$ cat src/rtl/byte_bus_pkg.sv
`default_nettype none
// +--------------------------------------------------------------------------+
// | Package : byte_bus_pkg                                                    |
// | Shared frame constants and state encoding for the byte-serial memory bus. |
// | Revision: 1.0 - initial release                                           |
// +--------------------------------------------------------------------------+
package byte_bus_pkg;

  typedef enum logic [2:0] {
    IDLE  = 3'd0,
    ADDR  = 3'd1,
    CTL   = 3'd2,
    WDATA = 3'd3,
    RDATA = 3'd4
  } bus_state_e;

  localparam int FRAME_BEATS   = 9;
  localparam int CTL_WRITE_BIT = 0;
  localparam int B_CTL         = 4;
  localparam int B_DATA0       = 5;

  function automatic logic [7:0] byte_of(input logic [31:0] word, input logic [1:0] idx);
    return word[{idx, 3'b000} +: 8];
  endfunction

endpackage
`default_nettype wire

$ cat src/rtl/byte_bus_mem_responder_if.sv
`default_nettype none
// +--------------------------------------------------------------------------+
// | Interface : byte_bus_mem_responder_if                                     |
// | Byte-serial bus pins between the CPU-side initiator and a memory target.  |
// | Revision  : 1.0 - initial release                                         |
// +--------------------------------------------------------------------------+
interface byte_bus_mem_responder_if;
  logic       frame;
  logic [7:0] addr_in;
  logic [7:0] bus_din;
  logic [7:0] bus_dout;
  logic       bus_oe;
  logic       busy;
  logic       err;

  modport master (
    output frame, addr_in, bus_din,
    input  bus_dout, bus_oe, busy, err
  );

  modport slave (
    input  frame, addr_in, bus_din,
    output bus_dout, bus_oe, busy, err
  );
endinterface
`default_nettype wire

$ cat src/rtl/byte_bus_memarray.sv
`default_nettype none
// +--------------------------------------------------------------------------+
// | Module  : byte_bus_memarray                                               |
// | DEPTH x 32 register array: async clear, comb read, full-word sync write.  |
// | Revision: 1.0 - initial release                                           |
// +--------------------------------------------------------------------------+
module byte_bus_memarray #(
  parameter int DEPTH = 16,
  parameter int AW    = 4
) (
  input  wire logic          clk,
  input  wire logic          rst_n,
  input  wire logic          we,
  input  wire logic [AW-1:0] waddr,
  input  wire logic [31:0]   wdata,
  input  wire logic [AW-1:0] raddr,
  output logic [31:0]        rdata
);

  logic [31:0] r_mem [DEPTH];

  always_ff @(posedge clk or negedge rst_n) begin
    if (!rst_n) begin
      for (int i = 0; i < DEPTH; i++) begin
        r_mem[i] <= 32'd0;
      end
    end else if (we) begin
      r_mem[waddr] <= wdata;
    end
  end

  assign rdata = r_mem[raddr];

endmodule
`default_nettype wire

$ cat src/rtl/byte_bus_mem_responder.sv
`default_nettype none
// +--------------------------------------------------------------------------+
// | Module  : byte_bus_mem_responder                                          |
// | Byte-serial bus target serving 9-beat frames from a local word memory.    |
// | Option  : MEMRESP_TXN_CNT_EN adds txn_count (completed-frame counter).    |
// | Revision: 1.0 - initial release                                           |
// +--------------------------------------------------------------------------+
module byte_bus_mem_responder
  import byte_bus_pkg::*;
#(
  parameter int          DEPTH = 16,
  parameter logic [31:0] BASE  = 32'h0000_0000
) (
  input  wire logic               clk,
  input  wire logic               rst_n,
  byte_bus_mem_responder_if.slave bus
`ifdef MEMRESP_TXN_CNT_EN
  ,
  output logic [15:0]             txn_count
`endif
);

  localparam int AW = $clog2(DEPTH);

  bus_state_e  r_state, w_state_nxt;
  logic [1:0]  r_cnt, w_cnt_nxt;
  logic [3:0]  w_beat;
  logic [31:0] r_addr;
  logic [23:0] r_wbuf;
  logic [31:0] r_rword;
  logic [7:0]  r_dout;
  logic        r_oe;
  logic        r_err;

  logic          w_hit;
  logic [AW-1:0] w_idx;
  logic [31:0]   w_rdata;
  logic [31:0]   w_rsnap;
  logic          w_last;
  logic          w_we;

  assign w_hit   = (r_addr[31:AW+2] == BASE[31:AW+2]) && (r_addr[1:0] == 2'b00);
  assign w_idx   = r_addr[AW+1:2];
  assign w_rsnap = w_hit ? w_rdata : 32'd0;

  // Absolute beat number of the current cycle; only meaningful outside IDLE.
  always_comb begin
    w_beat = 4'd0;
    case (r_state)
      ADDR:         w_beat = {2'b00, r_cnt};
      CTL:          w_beat = 4'(B_CTL);
      WDATA, RDATA: w_beat = 4'(B_DATA0) + {2'b00, r_cnt};
      default:      w_beat = 4'd0;
    endcase
  end

  assign w_last = ((r_state == WDATA) || (r_state == RDATA)) &&
                  (w_beat == 4'(FRAME_BEATS - 1)) && !bus.frame;
  assign w_we   = (r_state == WDATA) && w_last && w_hit;

  always_ff @(posedge clk or negedge rst_n) begin
    if (!rst_n) begin
      r_state <= IDLE;
      r_cnt   <= 2'd0;
    end else begin
      r_state <= w_state_nxt;
      r_cnt   <= w_cnt_nxt;
    end
  end

  // frame wins in every state: it always opens a fresh frame at address byte 0.
  always_comb begin
    w_state_nxt = r_state;
    w_cnt_nxt   = r_cnt;
    if (bus.frame) begin
      w_state_nxt = ADDR;
      w_cnt_nxt   = 2'd1;
    end else begin
      case (r_state)
        IDLE: begin
          w_state_nxt = IDLE;
          w_cnt_nxt   = 2'd0;
        end
        ADDR: begin
          if (r_cnt == 2'd3) begin
            w_state_nxt = CTL;
            w_cnt_nxt   = 2'd0;
          end else begin
            w_cnt_nxt = r_cnt + 2'd1;
          end
        end
        CTL: begin
          w_state_nxt = bus.addr_in[CTL_WRITE_BIT] ? WDATA : RDATA;
          w_cnt_nxt   = 2'd0;
        end
        WDATA, RDATA: begin
          if (r_cnt == 2'd3) begin
            w_state_nxt = IDLE;
            w_cnt_nxt   = 2'd0;
          end else begin
            w_cnt_nxt = r_cnt + 2'd1;
          end
        end
        default: begin
          w_state_nxt = IDLE;
          w_cnt_nxt   = 2'd0;
        end
      endcase
    end
  end

  always_ff @(posedge clk or negedge rst_n) begin
    if (!rst_n) begin
      r_addr  <= 32'd0;
      r_wbuf  <= 24'd0;
      r_rword <= 32'd0;
      r_dout  <= 8'd0;
      r_oe    <= 1'b0;
      r_err   <= 1'b0;
    end else begin
      r_err <= w_last && !w_hit;
      if (bus.frame) begin
        r_addr[7:0] <= bus.addr_in;
        r_oe        <= 1'b0;
        r_dout      <= 8'd0;
      end else begin
        case (r_state)
          ADDR: r_addr[{r_cnt, 3'b000} +: 8] <= bus.addr_in;
          CTL: begin
            // Snapshot the whole word so later writes cannot tear a read.
            if (!bus.addr_in[CTL_WRITE_BIT]) begin
              r_oe    <= 1'b1;
              r_rword <= w_rsnap;
              r_dout  <= w_rsnap[7:0];
            end
          end
          WDATA: begin
            case (r_cnt)
              2'd0:    r_wbuf[7:0]   <= bus.bus_din;
              2'd1:    r_wbuf[15:8]  <= bus.bus_din;
              2'd2:    r_wbuf[23:16] <= bus.bus_din;
              default: ;
            endcase
          end
          RDATA: begin
            if (r_cnt == 2'd3) begin
              r_oe   <= 1'b0;
              r_dout <= 8'd0;
            end else begin
              r_dout <= byte_of(r_rword, r_cnt + 2'd1);
            end
          end
          default: ;
        endcase
      end
    end
  end

  byte_bus_memarray #(
    .DEPTH (DEPTH),
    .AW    (AW)
  ) u_memarray (
    .clk   (clk),
    .rst_n (rst_n),
    .we    (w_we),
    .waddr (w_idx),
    .wdata ({bus.bus_din, r_wbuf}),
    .raddr (w_idx),
    .rdata (w_rdata)
  );

`ifdef MEMRESP_TXN_CNT_EN
  logic [15:0] r_txn;

  always_ff @(posedge clk or negedge rst_n) begin
    if (!rst_n) begin
      r_txn <= 16'd0;
    end else if (w_last) begin
      r_txn <= r_txn + 16'd1;
    end
  end

  assign txn_count = r_txn;
`endif

  assign bus.bus_dout = r_dout;
  assign bus.bus_oe   = r_oe;
  assign bus.err      = r_err;
  assign bus.busy     = bus.frame || (r_state != IDLE);

endmodule
`default_nettype wire

$ cat src/flat_wrapper.sv
// flat-port wrapper written by rule: the top's interface ports become plain ports
module byte_bus_mem_responder_flat import byte_bus_pkg::*;
#(
  parameter int          DEPTH = 16,
  parameter logic [31:0] BASE  = 32'h0000_0000
)
  (clk, rst_n, bus_frame, bus_addr_in, bus_bus_din, bus_bus_dout, bus_bus_oe, bus_busy, bus_err);
  byte_bus_mem_responder_if bus_i ();
  input  wire logic clk;
  input  wire logic rst_n;
  input wire logic [$bits(bus_i.frame)-1:0] bus_frame;
  input wire logic [$bits(bus_i.addr_in)-1:0] bus_addr_in;
  input wire logic [$bits(bus_i.bus_din)-1:0] bus_bus_din;
  output wire logic [$bits(bus_i.bus_dout)-1:0] bus_bus_dout;
  output wire logic [$bits(bus_i.bus_oe)-1:0] bus_bus_oe;
  output wire logic [$bits(bus_i.busy)-1:0] bus_busy;
  output wire logic [$bits(bus_i.err)-1:0] bus_err;
  assign bus_i.frame = bus_frame;
  assign bus_i.addr_in = bus_addr_in;
  assign bus_i.bus_din = bus_bus_din;
  assign bus_bus_dout = bus_i.bus_dout;
  assign bus_bus_oe = bus_i.bus_oe;
  assign bus_busy = bus_i.busy;
  assign bus_err = bus_i.err;
  byte_bus_mem_responder #(.DEPTH(DEPTH), .BASE(BASE)) u_core (.clk(clk), .rst_n(rst_n), .bus(bus_i));
endmodule
$ cat config.mk
export PLATFORM = ihp-sg13g2
export DESIGN_NAME = byte_bus_mem_responder_flat
export DESIGN_NICKNAME = d
export VERILOG_FILES = /design/src/rtl/byte_bus_pkg.sv /design/src/rtl/byte_bus_mem_responder_if.sv /design/src/rtl/byte_bus_memarray.sv /design/src/rtl/byte_bus_mem_responder.sv /design/src/flat_wrapper.sv
export SDC_FILE = /design/constraint.sdc
export NUM_CORES = 1
export LEC_CHECK = 0
export ABC_CLOCK_PERIOD_IN_PS = 1700
export CORE_AREA = 35 35 242 450
export CTS_CLUSTER_DIAMETER = 50
export DETAILED_ROUTE_END_ITERATION = 8
export DIE_AREA = 0 0 277 485
export DONT_BUFFER_PORTS = 1
export PLACE_DENSITY = 0.84
export SYNTH_ARGS = -nofsm -noshare
export SYNTH_HDL_FRONTEND = slang
export SYNTH_SLANG_ARGS = --single-unit
export TNS_END_PERCENT = 50
$ cat constraint.sdc
create_clock -name clk -period 1.7 [get_ports clk]
set_input_delay 0 -clock clk [delete_from_list [all_inputs] [get_ports clk]]
set_output_delay 0 -clock clk [all_outputs]
set_load 0.1 [all_outputs]
$ cat ihp-sg13g2_excerpts/config.mk
# Excerpt of ihp-sg13g2/config.mk
# A value set with ?= is a default, which the design's own settings replace.
export DONT_USE_CELLS += \
sg13g2_lgcp_1 \
sg13g2_sighold \
sg13g2_slgcp_1 \
sg13g2_dfrbp_2
export IO_PLACER_V ?= Metal2
export IO_PLACER_H ?= Metal3
export MIN_ROUTING_LAYER    ?= Metal2
export MAX_ROUTING_LAYER    ?= Metal5
$ cat ihp-sg13g2_excerpts/tech.lef
# Excerpt of ihp-sg13g2/lef/sg13g2_tech.lef
LAYER Metal1
  TYPE ROUTING ;
  DIRECTION HORIZONTAL ;
  PITCH 0.42 ;
  WIDTH 0.16 ;
END Metal1
LAYER Metal2
  TYPE ROUTING ;
  DIRECTION VERTICAL ;
  PITCH 0.48 ;
  WIDTH 0.20 ;
END Metal2
LAYER Metal3
  TYPE ROUTING ;
  DIRECTION HORIZONTAL ;
  PITCH 0.42 ;
  WIDTH 0.20 ;
END Metal3
LAYER Metal4
  TYPE ROUTING ;
  DIRECTION VERTICAL ;
  PITCH 0.48 ;
  WIDTH 0.20 ;
END Metal4
LAYER Metal5
  TYPE ROUTING ;
  DIRECTION HORIZONTAL ;
  PITCH 0.42 ;
  WIDTH 0.20 ;
END Metal5
# Excerpt of ihp-sg13g2/lef/sg13g2_stdcell.lef
SITE CoreSite
  CLASS CORE ;
  SIZE 0.48 BY 3.78 ;
END CoreSite
$ cat ihp-sg13g2_excerpts/setRC.tcl
# Excerpt of ihp-sg13g2/setRC.tcl
# kohm/um and pF/um, for estimates until the routed wires are extracted.
set_layer_rc -layer Metal2 -resistance 2.53519E-03 -capacitance 1.69121E-04
set_layer_rc -layer Metal3 -resistance 1.54329E-03 -capacitance 1.82832E-04
set_layer_rc -layer Metal4 -resistance 6.31424E-04 -capacitance 1.66454E-04
set_layer_rc -layer Metal5 -resistance 6.84051E-04 -capacitance 8.57431E-05
set_wire_rc -signal -resistance 2.07259E-03 -capacitance 1.73072E-04
set_wire_rc -clock -resistance 2.48603E-03 -capacitance 1.44812E-04
$ cat ihp-sg13g2_excerpts/cells.lib
/* Parts of the Liberty data used for synthesis and timing (excerpt, values as in the source).
   Cells: for some kinds of gate, the type with the most total area after synthesis of the first
   run. Some cells of the worst setup path after synthesis of the first run are included. Delay
   tables are given for some arcs of that path, cut to the rows and columns near its slews and
   loads. Where several tables fit an arc's edges, the slowest sets its delay; tables that set no
   delay on this path are left out. Further tables are examples, with their first few index points
   only. Other cells, attributes and tables are omitted. */
/* ihp-sg13g2/lib/sg13g2_stdcell_typ_1p20V_25C.lib */
library (sg13g2_stdcell_typ_1p20V_25C) {
  delay_model : table_lookup;
  capacitive_load_unit (1,pf);
  leakage_power_unit : "1pW";
  time_unit : "1ns";
  voltage_unit : "1V";
  nom_temperature : 25;
  nom_voltage : 1.2;
  operating_conditions (sg13g2_stdcell_typ_1p20V_25C) {
    process : 1;
    temperature : 25;
    voltage : 1.2;
  }
  lu_table_template (TIMING_DELAY_7x7ds1) {
    variable_1 : input_net_transition;
    variable_2 : total_output_net_capacitance;
  }
  power_lut_template (passive_POWER_7x1ds1) {
    variable_1 : input_transition_time;
  }
  cell (sg13g2_a22oi_1) {
    area : 10.8486;
    cell_leakage_power : 138.865;
    pin (Y) {
      direction : "output";
      function : "!((A1*A2)+(B1*B2))";
      max_capacitance : 0.3;
    }
    pin (A1) {
      direction : "input";
      capacitance : 0.00310361;
      rise_capacitance : 0.00308057;
      fall_capacitance : 0.00312665;
    }
    pin (A2) {
      direction : "input";
      capacitance : 0.00309569;
      rise_capacitance : 0.00314706;
      fall_capacitance : 0.00304433;
    }
    pin (B1) {
      direction : "input";
      capacitance : 0.00303787;
      rise_capacitance : 0.00317505;
      fall_capacitance : 0.0029007;
    }
    pin (B2) {
      direction : "input";
      capacitance : 0.00301539;
      rise_capacitance : 0.00307879;
      fall_capacitance : 0.002952;
    }
  }
  cell (sg13g2_buf_16) {
    area : 45.36;
    cell_leakage_power : 1385.39;
    pin (X) {
      direction : "output";
      function : "A";
      max_capacitance : 4.8;
      timing () {
        related_pin : "A";
        timing_sense : positive_unate;
        timing_type : combinational;
        cell_fall (TIMING_DELAY_7x7ds1) {
          index_1 ("0.0186, 0.0966");
          index_2 ("0.001, 0.3744");
          values ( \
            "0.0631229, 0.12956", \
            "0.100157, 0.167888" \
          );
        }
      }
    }
    pin (A) {
      direction : "input";
      capacitance : 0.0170499;
      rise_capacitance : 0.0173358;
      fall_capacitance : 0.016764;
    }
  }
  cell (sg13g2_buf_4) {
    area : 14.5152;
    pin (X) {
      direction : "output";
      function : "A";
      max_capacitance : 1.2;
      timing () {
        related_pin : "A";
        timing_sense : positive_unate;
        timing_type : combinational;
        cell_fall (TIMING_DELAY_7x7ds1) {
          index_1 ("0.0186, 0.0966");
          index_2 ("0.001, 0.0936, 0.156");
          values ( \
            "0.0624446, 0.126646, 0.162059", \
            "0.0998451, 0.165055, 0.200625" \
          );
        }
      }
    }
    pin (A) {
      direction : "input";
      capacitance : 0.00370215;
      rise_capacitance : 0.0038592;
      fall_capacitance : 0.00354511;
    }
  }
  cell (sg13g2_buf_8) {
    area : 23.5872;
    pin (X) {
      direction : "output";
      function : "A";
      max_capacitance : 2.4;
      timing () {
        related_pin : "A";
        timing_sense : positive_unate;
        timing_type : combinational;
        cell_rise (TIMING_DELAY_7x7ds1) {
          index_1 ("0.0186, 0.0966, 0.174, 0.3294");
          index_2 ("0.001, 0.1872");
          values ( \
            "0.0558704, 0.128711", \
            "0.0936785, 0.167695", \
            "0.118276, 0.194256", \
            "0.153844, 0.234287" \
          );
        }
      }
    }
    pin (A) {
      direction : "input";
      capacitance : 0.00856578;
      rise_capacitance : 0.00870885;
      fall_capacitance : 0.00842272;
    }
  }
  cell (sg13g2_dfrbpq_1) {
    area : 48.9888;
    cell_leakage_power : 510.516;
    pin (Q) {
      direction : "output";
      function : "IQ";
      max_capacitance : 0.3;
      timing () {
        related_pin : "CLK";
        timing_sense : non_unate;
        timing_type : rising_edge;
        cell_fall (TIMING_DELAY_7x7ds1) {
          index_1 ("0.0186, 0.0966");
          index_2 ("0.001, 0.0234, 0.039");
          values ( \
            "0.154285, 0.209118, 0.243731", \
            "0.191894, 0.246853, 0.281603" \
          );
        }
      }
    }
    pin (CLK) {
      direction : "input";
      capacitance : 0.00276968;
      rise_capacitance : 0.00296935;
      fall_capacitance : 0.00253673;
      internal_power () {
        rise_power (passive_POWER_7x1ds1) {
          index_1 ("0.0186, 0.0966");
          values ( \
            "0.0110468, 0.0106605" \
          );
        }
      }
    }
    pin (D) {
      direction : "input";
      capacitance : 0.00141962;
      rise_capacitance : 0.00140953;
      fall_capacitance : 0.00142972;
    }
    pin (RESET_B) {
      direction : "input";
      capacitance : 0.00508666;
      rise_capacitance : 0.00509659;
      fall_capacitance : 0.00507838;
    }
    ff (IQ,IQN) {
      clear : "RESET_B'";
      clocked_on : "CLK";
      next_state : "D";
    }
  }
  cell (sg13g2_mux2_1) {
    area : 18.144;
    cell_leakage_power : 246.339;
    pin (X) {
      direction : "output";
      function : "(!S*A0)+(S*A1)";
      max_capacitance : 0.3;
      timing () {
        related_pin : "S";
        timing_sense : negative_unate;
        timing_type : combinational;
        when : "(A0 * !A1)";
        cell_rise (TIMING_DELAY_7x7ds1) {
          index_1 ("0.0186, 0.0966");
          index_2 ("0.001, 0.0234, 0.039");
          values ( \
            "0.115562, 0.184804, 0.228487", \
            "0.148863, 0.218209, 0.261906" \
          );
        }
      }
    }
    pin (A0) {
      direction : "input";
      capacitance : 0.00278055;
      rise_capacitance : 0.00282301;
      fall_capacitance : 0.00273808;
    }
    pin (A1) {
      direction : "input";
      capacitance : 0.00288461;
      rise_capacitance : 0.0029269;
      fall_capacitance : 0.00284232;
    }
    pin (S) {
      direction : "input";
      capacitance : 0.00505031;
      rise_capacitance : 0.00509659;
      fall_capacitance : 0.00500403;
    }
  }
  cell (sg13g2_nand4_1) {
    area : 10.8864;
    cell_leakage_power : 91.5718;
    pin (Y) {
      direction : "output";
      function : "!(A*B*C*D)";
      max_capacitance : 0.3;
      timing () {
        related_pin : "B";
        timing_sense : negative_unate;
        timing_type : combinational;
        cell_fall (TIMING_DELAY_7x7ds1) {
          index_1 ("0.0186, 0.0966, 0.174");
          index_2 ("0.001, 0.0234, 0.039");
          values ( \
            "0.0712232, 0.249198, 0.371532", \
            "0.0971045, 0.281225, 0.404159", \
            "0.115536, 0.311595, 0.435433" \
          );
        }
      }
    }
    pin (A) {
      direction : "input";
      capacitance : 0.00287103;
      rise_capacitance : 0.00290247;
      fall_capacitance : 0.00283958;
    }
    pin (B) {
      direction : "input";
      capacitance : 0.00301034;
      rise_capacitance : 0.00310698;
      fall_capacitance : 0.00291369;
    }
    pin (C) {
      direction : "input";
      capacitance : 0.00302907;
      rise_capacitance : 0.00313842;
      fall_capacitance : 0.00291972;
    }
    pin (D) {
      direction : "input";
      capacitance : 0.00299934;
      rise_capacitance : 0.00312127;
      fall_capacitance : 0.00287742;
    }
  }
  cell (sg13g2_nor3_2) {
    area : 16.3296;
    pin (Y) {
      direction : "output";
      function : "!(A+B+C)";
      max_capacitance : 0.6;
      timing () {
        related_pin : "A";
        timing_sense : negative_unate;
        timing_type : combinational;
        cell_rise (TIMING_DELAY_7x7ds1) {
          index_1 ("0.0966, 0.174");
          index_2 ("0.001, 0.0468");
          values ( \
            "0.0948904, 0.301871", \
            "0.109775, 0.323608" \
          );
        }
      }
    }
    pin (A) {
      direction : "input";
      capacitance : 0.00575969;
      rise_capacitance : 0.00569391;
      fall_capacitance : 0.00582547;
    }
    pin (B) {
      direction : "input";
      capacitance : 0.0057518;
      rise_capacitance : 0.00575015;
      fall_capacitance : 0.00575344;
    }
    pin (C) {
      direction : "input";
      capacitance : 0.00557185;
      rise_capacitance : 0.00574315;
      fall_capacitance : 0.00540054;
    }
  }
}
* Yosys cells after proc, flatten, opt, wreduce, memory -nomap -nowiden *
Index checks and enable logic that the tools add are counted.

word-level totals
  flip-flop bits (word level) = 615
  bits of input ports = 19
  output and inout port bits = 11
  logic and storage cells = 104

operators by class
  add/sub/neg operators = 3
  magnitude comparators = 2
  equal/unequal tests = 12
  shifts and indexed selects = 3
  mux-type cells = 27
  bitwise logic cells = 3
  reduce and logical (&&, ||, !) cells = 27

operator list
  kind                                                                     number
  512-bit bitwise mux                                                      1
  32-bit binary-select mux with 4-bit select                               1
  32-bit demux with 4-bit select                                           1
  32-bit 2-to-1 mux                                                        4
  8-bit 2-to-1 mux                                                         5
  32-bit bitwise mux                                                       1
  8-bit by 7-bit variable shift with 32-bit output (first input constant)  1
  32-bit by 6-bit variable part select with 8-bit output                   1
  8-bit by 7-bit variable part select with 32-bit output                   1
  26-bit logical NOT                                                       1
  8-bit one-hot mux with 2 select lines                                    1
  3-bit AND reduction                                                      5
  3-bit 2-to-1 mux                                                         4
  4-bit one-hot mux with 3 select lines                                    1
  3-bit one-hot mux with 3 select lines                                    1
  1-bit logical AND                                                        7
  5-bit negator with 7-bit output                                          1
  3-bit by 2-bit equality test with 1-bit output (second input constant)   2
  2-bit 2-to-1 mux                                                         3
  3-bit by 2-bit != test with 1-bit output (second input constant)         2
  3-bit != test (second input constant)                                    2
  2-bit AND reduction                                                      3
  3-bit nonzero test                                                       2
  5-bit greater-or-equal comparator (second input constant)                1
  other kinds (18)                                                         25

* Longest topological paths before layout *
Gate-level depths: netlist of the first run.

  depth after elaboration = 8
  mapped depth = 11
  gate-level depth less buffers = 5

* By module *
From an unflattened synthesis of the first run, not the netlist that was laid out.

second synthesis, totals
  cells, all modules = 1822
  area, all modules = 51450.0 um^2

by module, submodules not included
  module                  times used  cells each  area an instance (um^2)  seq. area each (um^2)
  byte_bus_memarray       1           1456        43900.6                  25082.3
  byte_bus_mem_responder  1           366         7549.3                   4653.9

* Worst setup path before layout of the first run *
OpenSTA, ideal clock, no wires.

  path kind = reg2reg
  from = reg u_core.r_addr[14]
  to = reg u_core.u_memarray.r_mem[193] in the netlist's numbering
  library setup time = 0.118 ns
  arrival = 1.246 ns
  required time = 1.582 ns
  slack = 0.336 ns
  cell stages (with the launch flop) = 10
  buffers on the path = 4
  period minus slack after synthesis = 1.364 ns
  cell sequence = dfrbpq_1 -> nor4_2 -> nand4_1 -> nor3_2 -> buf_8 -> buf_16 -> nand4_1 -> buf_4 -> buf_16 -> mux2_1

between the ends
  cells in the longest elaborated chain, start to end = 3

RTL lines
  what                              line                           RTL
  start: declaration                byte_bus_mem_responder.sv:28   logic [31:0] r_addr;
  start signal: indexed assignment  byte_bus_mem_responder.sv:128  ADDR: r_addr[{r_cnt, 3'b000} +: 8] <= bus.addr_in;
  26-bit logical NOT                byte_bus_mem_responder.sv:42   assign w_hit = (r_addr[31:AW+2] == BASE[31:AW+2]) && (r_addr[1:0] == 2'b00);
  1-bit logical AND                 byte_bus_mem_responder.sv:42
  1-bit logical AND                 byte_bus_mem_responder.sv:59   assign w_we = (r_state == WDATA) && w_last && w_hit;
  end signal: indexed assignment    byte_bus_memarray.sv:28        r_mem[waddr] <= wdata;
  end: declaration                  byte_bus_memarray.sv:20        logic [31:0] r_mem [DEPTH];

Every way passes these cells.
A chain may end at the register's enable or synchronous reset.

* Final worst setup path of the first run *
  from = reg u_core.r_addr[15]
  to = reg u_core.u_memarray.r_mem[224] in the netlist's numbering

The elaborated chain is that of the path after synthesis.

* Cells and area after synthesis of the first run, for the excerpt's cell types *
cells by type
  cell                           number  area (um^2)
  dfrbpq_1                       607     29736.2
  mux2_1                         576     10450.9
  buf_16                         31      1406.2
  a22oi_1                        72      781.1
  buf_4                          33      479.0
  nand4_1                        18      196.0
  buf_8                          2       47.2
  nor3_2                         1       16.3
  types not in the excerpt (21)  413     7359.2
  all cells                      1753    50472.1

* Worst setup path after synthesis of the first run, arc by arc *
OpenSTA, ideal clock, no wires.

start of the path
  path kind = reg2reg
  clock arrival at the launching flip-flop = 0.0000 ns

arcs
  cell      pins      transitions   slew at the input (ns)  output load (pF)  cell delay (ns)
  dfrbpq_1  CLK to Q  rise to fall  0.0000                  0.0087            0.1641
  nor4_2    A to Y    fall to rise  0.0365                  0.0031            0.1298
  nand4_1   D to Y    rise to fall  0.0906                  0.0112            0.1889
  nor3_2    A to Y    fall to rise  0.1626                  0.0087            0.1434
  buf_8     A to X    rise to rise  0.1015                  0.0360            0.1092
  buf_16    A to X    rise to rise  0.0348                  0.0311            0.0698
  nand4_1   B to Y    rise to fall  0.0225                  0.0036            0.0928
  buf_4     A to X    fall to fall  0.0848                  0.0603            0.1358
  buf_16    A to X    fall to fall  0.0607                  0.0500            0.0919
  mux2_1    S to X    fall to rise  0.0266                  0.0014            0.1203

end of the path
  arrival = 1.2459 ns
  required time = 1.5822 ns
  slack = 0.3363 ns

==> flow_results.org, run 1 <==
** Die
- Height of the chip :: 485 um
- Row cnt :: 109
- Starting Density :: about 59%
- The die covers roughly 130,000 um^2.
- The total area inside the core boundary comes to between 80,000 and 90,000 um^2.
- Number of well-tap cells placed :: 0
- Chip width :: 277 um
- In this run the count of I/O pins placed on the die edge is 30.

** Drt
- Routed wirelength normalized by instance count :: approximately 60 um
- Total Metal3 wirelength after detailed routing :: between 40,000 and 50,000 um
- Via count normalized by instance count :: approximately 9.3
- The detailed router finished its first iteration with between 2,000 and 2,500 violations.
- The routed layout has 18,941 vias.
- Once detail routing completed, the nets flagged for antenna violations numbered 0.
- In the routed design, unresolved DRC markers number 0.
- Wl on Metal2 :: 64,400 um
- Detailed routing placed a total of 17,000 um of wire on Metal4.
- Wires add up to 123,000 um.
- Before antenna repair, the detailed router went through 5 iterations.

** Setup path
- At the worst endpoint, the arrival time is ~2300 ps.
- Delay of the slowest cell on the worst path :: between 200 and 250 ps
- The startpoint identified for the worst register-to-register timing path is u_core.r_addr[15].
- STA classifies the critical path endpoint as a register.
- The kind of cell with the highest combined delay along the critical path is simple AND/OR/NAND/NOR gates.
- Among all stages on the critical path, the largest delay is contributed by nor3_2.
- Count of buffering cells on the critical path with inverters included :: 6
- Critical Setup Path Class :: register to register
- Along the worst path, the maximum fanout reaches 6.
- CP cell instances :: nor4_2, nand4_1, buf_2, nor3_2, buf_2, nand4_1, buf_4, buf_16, buf_8, buf_16, mux2_1
- For the worst setup path, the data required time is ~1900 ps.
- STA classifies the critical path startpoint as a register.
- In this run the worst setup path begins at u_core.r_addr[15].

** Clock tree
- TritonCTS built the clock tree.
- CTS root buf :: buf_16
- CTS Buffer Depth :: 3
- CTS buffer count :: 93
- Maximum level of the CTS H-tree :: 4
- Clock-pin slew on the worst setup and hold paths :: 20 ps
- Clock sink count :: 607
- Clock insertion delay at the later pin of the skew report :: 340 ps

** Global routing
- The number of global-route vias before repair is roughly 17,000.
- For this run the aggregate overflow at the end of global routing stands at 0.
- Global routing used around 9.7% of the available tracks across all layers.
- The first global-routing pass estimated 149,000 um of wire.
- Pin count of the biggest net entering global routing :: between 600 and 700
- Initial antenna violation count :: 3

** Place
- HPWL after detailed placement :: 64,200 um
- Routability-driven placement finished with a final weighted congestion of roughly 0.47.
- The number of placed instances, taps included, is approximately 1,800.
- Input and output buffers added on the ports amount to 0.
- Dpl ws :: -106 ps

** Synth
- Number of flip-flops and latches in the synthesized netlist :: approximately 610
- Top cells by area in the synthesized netlist :: dfrbpq_1 59%, mux2_1 21%, mux4_1 9.7%, buf_16 2.8%, buf_1 1.7%
- Net count after synthesis :: 1,772
- After Yosys synthesis, and, or, nand and nor cells account for 1.62% of the synthesized area.
- After Yosys synthesis, XOR and XNOR cells account for 0.0288% of the synthesized area.
- Yosys cell types :: 29
- Total standard cell area after synthesis :: 50,500 um^2
- Part of the Yosys area used for sequential elements :: between 50% and 60%
- Synthesis produced 1,753 cells.
- Share of cell area taken by muxes after synthesis :: between 30% and 40%
- Average footprint of a synthesized cell :: approximately 29 um^2
- The largest total area in the synthesized netlist belongs to dfrbpq_1.
- Synth warn :: 1
- Synthesized-area fraction occupied by ao, oa, aoi and oai cells :: a little over 3%
- By area, the combinational part of the netlist is dominated by multiplexers.
- Top cell type's share of synthesized area :: roughly 60%

** Final layout
- The finished layout holds ~2,000 standard cells, fillers aside.
- From synthesis to final layout, the design area changed by 17.4%.
- Net count of the finished layout :: roughly 2,100
- Fraction of layout instances using a drive strength above 1 :: 15.8%

** Pwr
- Per report_power, the clock group accounts for between 30% and 40% of the total.
- Net switching is 17.9% of the power.
- Cell Int Power :: roughly 30,000 uW
- Of the total power, registers draw around 56%.
- Net switching power figure :: about 6500 uW
- Across the VDD grid, the largest voltage drop is approximately 17 mV.
- Leakage :: 2.29 uW
- Power per unit of standard cell area :: a little over 600 nW/um^2
- In this run, the combinational gates consume around 8.8% of the power.

** STA
- Clock skew on the completed layout was measured at roughly 23 ps.
- Setup repair after global routing missed its margin :: yes
- Final worst-path setup slack :: -351 ps
- Slew at the pin with the worst max-slew slack :: approximately 1000 ps
- # setup viols final :: 531
- Adding up every negative setup slack in the final design gives -87,710 ps.
- Final Hold Vio Count :: 0
- Crit share post-route :: 121%
- Measured against its own limit, the worst slew margin works out to 58.8%.
- The final number of max-transition violations is 0.
- The max-fanout violation count is 6.
- Final period demand of the worst path :: 2050 ps
- Max Clock Freq :: ~0.49 GHz

** Outcome
- The final reports fail on max-fanout violations, negative setup slack.
- Run status :: complete, but fails checks

** Min path
- In this run the worst hold path is classified as input pin to async pin.

** Flow run
- Count of maximum capacitance violations :: 0
## repair_timing
action                                  in CTS  in global routing
resized for setup                          128                147
pin swaps                                   14                  5
setup buffers                               29                 42
endpoints found under the setup margin     438                721
hold buffers                                22                  3
endpoints found under the hold margin      191                 54
## cell usage after synthesis (all sizes together)
| cell | n |
|---|---|
| dfrbpq | 607 |
| mux2 | 576 |
| buf | 208 |
| mux4 | 128 |
| a22oi | 72 |
| a21oi | 46 |
| a21o | 24 |
| nand4 | 18 |
| nor2 | 16 |
| nand2b | 13 |
| nor4 | 8 |
| nor2b | 7 |
| inv | 6 |
| nand2 | 5 |
| o21ai | 4 |
| and2 | 3 |
| nand3 | 3 |
| nor3 | 3 |
| and3 | 2 |
| or3 | 2 |
| or4 | 1 |
| xnor2 | 1 |
## placed cells by master, fill, tap and decap left out, types with 2 or more instances in the layout
master         Yosys  routed
mux2_1           576     576
nand2_1            5       5
and3_1             2       2
nand2b_1          13      13
and2_1             3       3
dfrbpq_2           0       2
a21oi_2            0       8
nor4_1             4       4
nor2_1            16      16
mux4_1           128     128
nor3_1             2       2
buf_2             22      51
buf_16            31     181
a21oi_1           46      38
buf_8              2      45
nand4_1           18      18
dlygate4sd3_1      0      25
nand3_1            3       3
o21ai_1            4       4
nor2b_1            6       6
nor4_2             4       4
a21o_1            24      24
antennanp          0       7
buf_4             33      27
dfrbpq_1         607     605
inv_1              6       7
a22oi_1           72      72
buf_1            120     159
## flip-flops by register name (all words and copies together) (netlist names)
name                     count
u_core.bus.bus_dout          8
u_core.bus.bus_oe            1
u_core.bus.err               1
u_core.r_addr               32
u_core.r_cnt                 2
u_core.r_rword              24
u_core.r_state               3
u_core.r_wbuf               24
u_core.u_memarray.r_mem    512
## power groups by stage
stage | combinational [uW] | clock (uW) | sequential (uW)
2_1_floorplan | 2150 | 0 | 20400
3_3_place_gp | 2620 | 0 | 20600
3_5_place_dp | 2680 | 0 | 20600
4_1_cts | 2820 | 12400 | 20500
5_1_grt | 3340 | 13100 | 20600
6_report | 3230 | 12800 | 20500
## cell families after synthesis
group / after synthesis
AOI/OAI and AO/OA: 146
xor gates and xnor gates: 1
buffers and inverters: 214
DFF: 607
muxes: 704
and+or+nand+nor: 81
## area by class of cell
| type | count | area, um^2 |
|---|---|---|
| timing repair buffer | 391 | 7290 |
| inverter | 6 | 32.7 |
| fill | 2746 | 26000 |
| multi-input combinational | 932 | 17700 |
| clock inverter | 1 | 5.44 |
| antenna | 7 | 38.1 |
| clock buffer | 97 | 4400 |
| sequential | 607 | 29700 |
## metrics by stage
stage / power [uW] / hold WS, ps / utilization (%) / instance area [um^2]
floorplan: 22500 / 97.0 / - / 50500
global placement: 23200 / 69.6 / 59.2 / 50400
detailed placement: 23300 / 80.9 / 59.2 / 50400
CTS: 35700 / -233 / 66.7 / 56800
global route: 37000 / -69.9 / 69.5 / 59300
finish: 36500 / 144 / 69.5 / 59300
## layer usage
layer / track usage [%] / part of all wire (%) / up-vias
Metal2: 26.9 / 52 / 9653
Metal5: 0 / 0.11 / -
Metal4: 1.62 / 14 / 28
Metal3: 12.1 / 34 / 1563
Metal1: - / - / 7697
## worst paths after layout
path	end	slack, ps	cells after the start
max	u_core.u_memarray.r_mem[224]	-350	11
min	u_core.r_addr[15]	140	1
max reg2reg	u_core.u_memarray.r_mem[224]	-350	11
min reg2reg	u_core.r_rword[10]	310	1
max in group asynchronous	u_core.u_memarray.r_mem[488]	760	2
min in group clk	u_core.r_wbuf[7]	190	2
(Power assumes the default switching activity.)
==> inputs of run 2 (changes only) <==
- ABC_AREA: not set -> 1
- CORE_AREA: 35 35 242 450 -> 35 35 257 480
- DIE_AREA: 0 0 277 485 -> 0 0 292 515
==> flow_results.org, run 2 <==
** Outcome
- Run status :: complete, but fails checks
- The final reports fail on max-fanout violations.

** Drt
- Pre-antenna DRT Iters :: 5 (unchanged)
- Routed wirelength normalized by instance count :: 35.6 um (-41%)
- Final ANT Viol Nets :: 0 (unchanged)
- The vias per cell was 7.58 (-18%).
- The number of design-rule violations left by the first detailed-router iteration is 3,511 (+73%).
- The total length of routed wires is 147,000 um (+19%).
- Via Count :: 31,227 (+65%)
- Remaining DRCs :: 0 (unchanged)

** Clock tree
- Clock tree from TritonCTS :: built
- The register clock-pin slew on the reported worst setup and hold paths was 30 ps (about the same).
- CTS root buf :: buf_16
- CTS Buffer Depth :: 3 (unchanged)
- The level count of the clock H-tree was 4 (unchanged).
- The clock buffer count from CTS was 93 (unchanged).
- Clock sink count :: 607 (unchanged)
- Clock insertion delay at the later pin of the skew report :: 330 ps (about the same)

** STA
- Clock Skews :: 9.32 ps (-13.5 ps)
- The setup TNS came to 0 ps (+87,710 ps).
- Pins over their fanout limit :: 1 (-5)
- The worst slew margin relative to its limit was 81.0% (+22 points).
- The setup-violating endpoint count in the final report came to 0 (-100%).
- The shortest clock period the worst path allows after layout was 1640 ps (-412 ps).
- The transition time at the pin with the least slew margin is 477 ps (-556 ps).
- The maximum clock frequency was 0.610 GHz (+25%).
- Final max-slew violation count :: 0 (unchanged)
- The final cycle utilization of the critical path was 96.4% (-24 points).
- Final Hold Vio Count :: 0 (unchanged)

** Synth
- Yosys cell types :: 25 (-14%)
- The mean post-synth cell area is 16.4 um^2 (-43%).
- Total standard cell area after synthesis :: 58,200 um^2 (+15%)
- Post-synthesis cell type with the largest combined area :: dfrbpq_1
- The share of Yosys cell area claimed by the top area cell type is 51.1% (-7.8 points).
- In the post-synthesis netlist, the biggest area contributors are dfrbpq_1 51%, nand2_1 11%, nand4_1 9.6%, nand2_2 8.3%, a22oi_1 3.7%.
- Synth warn :: 1 (unchanged)
- Synth cell count leaders :: 912 x nand2_1, 607 x dfrbpq_1, 512 x nand4_1
- For this run, the leading register cell type out of synthesis is dfrbpq_1.
- Post-Synthesis Cells :: 3,559 (+100%)
- The flop and latch count out of synthesis came to 607 (unchanged).
- The net count after synthesis was 3,578 (+100%).
- The part of the Yosys area used for sequential elements was 51.1% (-7.8 points).
- Cell with the most instances after synthesis :: nand2_1

** Pwr
- Power per unit of standard cell area :: 559 nW/um^2 (-9.2%)
- The static leakage is 2.46 uW (+7.1%).
- The worst ir drop on vdd was 9.68 mV (-42%).

** Place
- The final estimated routing congestion in global placement came to 0.500 (+7.3%).
- The detailed-placement wirelength estimate was 106,000 um (+65%).
- The number of port buffers was 0 (unchanged).

** Die
- The well tap count came to 0 (unchanged).
- The total core area came to 97,200 um^2 (+14%).
- Row cnt :: 116 (+6.4%)
- Chip width :: 292 um (+5.4%)
- The die outline area was 150,000 um^2 (+12%).
- The vertical extent of the die was 515 um (+6.2%).
- Starting Density :: 59.9% (+0.66 points)
- The top-level I/O count was 30 (unchanged).

** Flow run
- The max-cap check violation count came to 0 (unchanged).

** Setup path
- CP cell instances :: inv_2, nand2_2, nor3_2, nand2_2, nor3_2, buf_8, buf_2, buf_8, buf_4, buf_2, nand4_1, nand2_2
- The critical path is of the register to register type.
- In this design, the critical path's most frequently occurring cell is nand2_2.
- The slowest stage of the critical path is the dfrbpq_1 cell.
- Required arrival time at the worst endpoint :: 1910 ps (about the same)
- STA classifies the critical path startpoint as a register.
- The delay of the slowest cell on the worst path was 190 ps (-40 ps).
- Endpoint arrival time on the critical path :: 1850 ps (-420 ps)
- The critical-path maximum fanout is 8 (+2).
- Type of destination of the critical path :: register

** Final layout
- The library cell used most frequently in the layout, excluding fill and tap cells, is nand2_1.
- Ranked by flip-flop count, first place goes to u_core.u_memarray.r_mem.
- The largest registers in the layout are u_core.u_memarray.r_mem: 512 flops, u_core.r_addr: 32 flops.
- The final core utilization is 68.5% (-1.0 points).
- Max FFs per register :: 512 (unchanged)
- Synth-to-Final Area Change :: 14.4%
- The net count of the finished layout is 4,137 (+100%).
- Antenna fix cells :: 0 (-7)
- In the layout the commonest cells are 908 x nand2_1, 607 x dfrbpq_1, 519 x buf_1.
- The proportion of layout cells with a drive suffix above 1 was 21.3% (+5.5 points).

** Global routing
- The number of global-route vias before repair was 28,428 (+63%).
- The number of antenna violations at the first check in global routing came to 1 (-2).
- Global-route wire length before repair :: 218,000 um (+46%)
- Pin count of the biggest net entering global routing :: 18 (-97%)
- Remaining global-route overflow :: 0 (unchanged)
- The overall track demand over capacity in global routing came to 12.4% (+2.6 points).

** Min path
- Tightest Hold Check Type :: input pin to register
[run 2: cell count changes in the layout (fill, tap and decap cells not counted), moves of 80 or more]
| cell | delta |
|---|---|
| a22oi_1 | +128 |
| mux4_1 | -128 |
| nand3_1 | +80 |
| nand4_1 | +494 |
| nand2_1 | +903 |
| nand2_2 | +446 |
| buf_1 | +360 |
| nor2_1 | +151 |
| mux2_1 | -576 |
| buf_2 | +96 |
[run 2: cell families (layout without fill, tap and decap cells)]
logic type,Yosys count,count (layout),share of synthesized area [%]
AND/OR/NAND/NOR,2136,2136,32.9
buffers and inverters,443,1005,9.54
AO/OA/AOI/OAI,373,373,6.44
flip-flops,607,607,51.1
[run 2: path summary, 6_finish.rpt]
check / startpoint / end / slack, ps / cells after the start
worst min register to register: u_core.u_memarray.r_mem[33] / u_core.u_memarray.r_mem[33] / 280 / 2
max in group asynchronous: rst_n / u_core.u_memarray.r_mem[196] / 670 / 6
worst max-delay path: u_core.r_state[2] / u_core.u_memarray.r_mem[381] / 60 / 12
worst max register to register: u_core.r_state[2] / u_core.u_memarray.r_mem[381] / 60 / 12
min in group asynchronous: rst_n / u_core.u_memarray.r_mem[58] / 410 / 3
worst min-delay path: bus_frame / u_core.r_wbuf[23] / 120 / 4
[run 2: worst max-delay path: cells and delay by family (launching register included)]
family | cells | cell delay, ps
buffers and inverters | 6 | 660
DFF | 1 | 190
and+or+nand+nor | 6 | 670
[run 2: timing repair]
item / 4_1_cts / 5_1_grt
resized for setup: 1 / 15
hold endpoints to repair: 202 / 0
pin swaps: 0 / 8
hold buffers: 25 / 0
setup buffers: 0 / 8
endpoints found under the setup margin: 18 / 121
[run 2: metal layers]
| layer | vias up | GRT usage, % | routed length [um] |
|---|---|---|---|
| Metal1 | 13846 | - | - |
| Metal2 | 14596 | 33.0 | 70100 |
| Metal3 | 2739 | 15.4 | 52000 |
| Metal4 | 46 | 3.00 | 24600 |
| Metal5 | - | 0 | 201 |
[run 2: area by class of cell]
cell class                 count  area [um^2]
clock buffer                  97         4400
fill                        4174        30600
multi-input combinational   2509        22900
clock inverter                 1         5.44
timing repair buffer         871         9320
inverter                      36          212
sequential                   607        29700
[run 2: through the flow]
| step | std cells | instance area, um^2 | worst slack [ps] | hold WS, ps | total power [uW] |
|---|---|---|---|---|---|
| after floorplan | 3559 | 58200 | 420 | 97.0 | 22600 |
| after global placement | 3970 | 61500 | 91.1 | 111 | 24300 |
| after detailed placement | 3972 | 61500 | -11.0 | 109 | 24400 |
| after CTS | 4095 | 66400 | 5.18 | 55.9 | 36900 |
| after global routing | 4121 | 66600 | -25.5 | 70.4 | 37900 |
| final | 4121 | 66600 | 61.3 | 121 | 37200 |
[run 2: power breakdown]
group	total (uW)	internal, uW	switching [uW]
combinational	4120	1110	3010
sequential	20500	20100	460
clock	12600	8280	4320
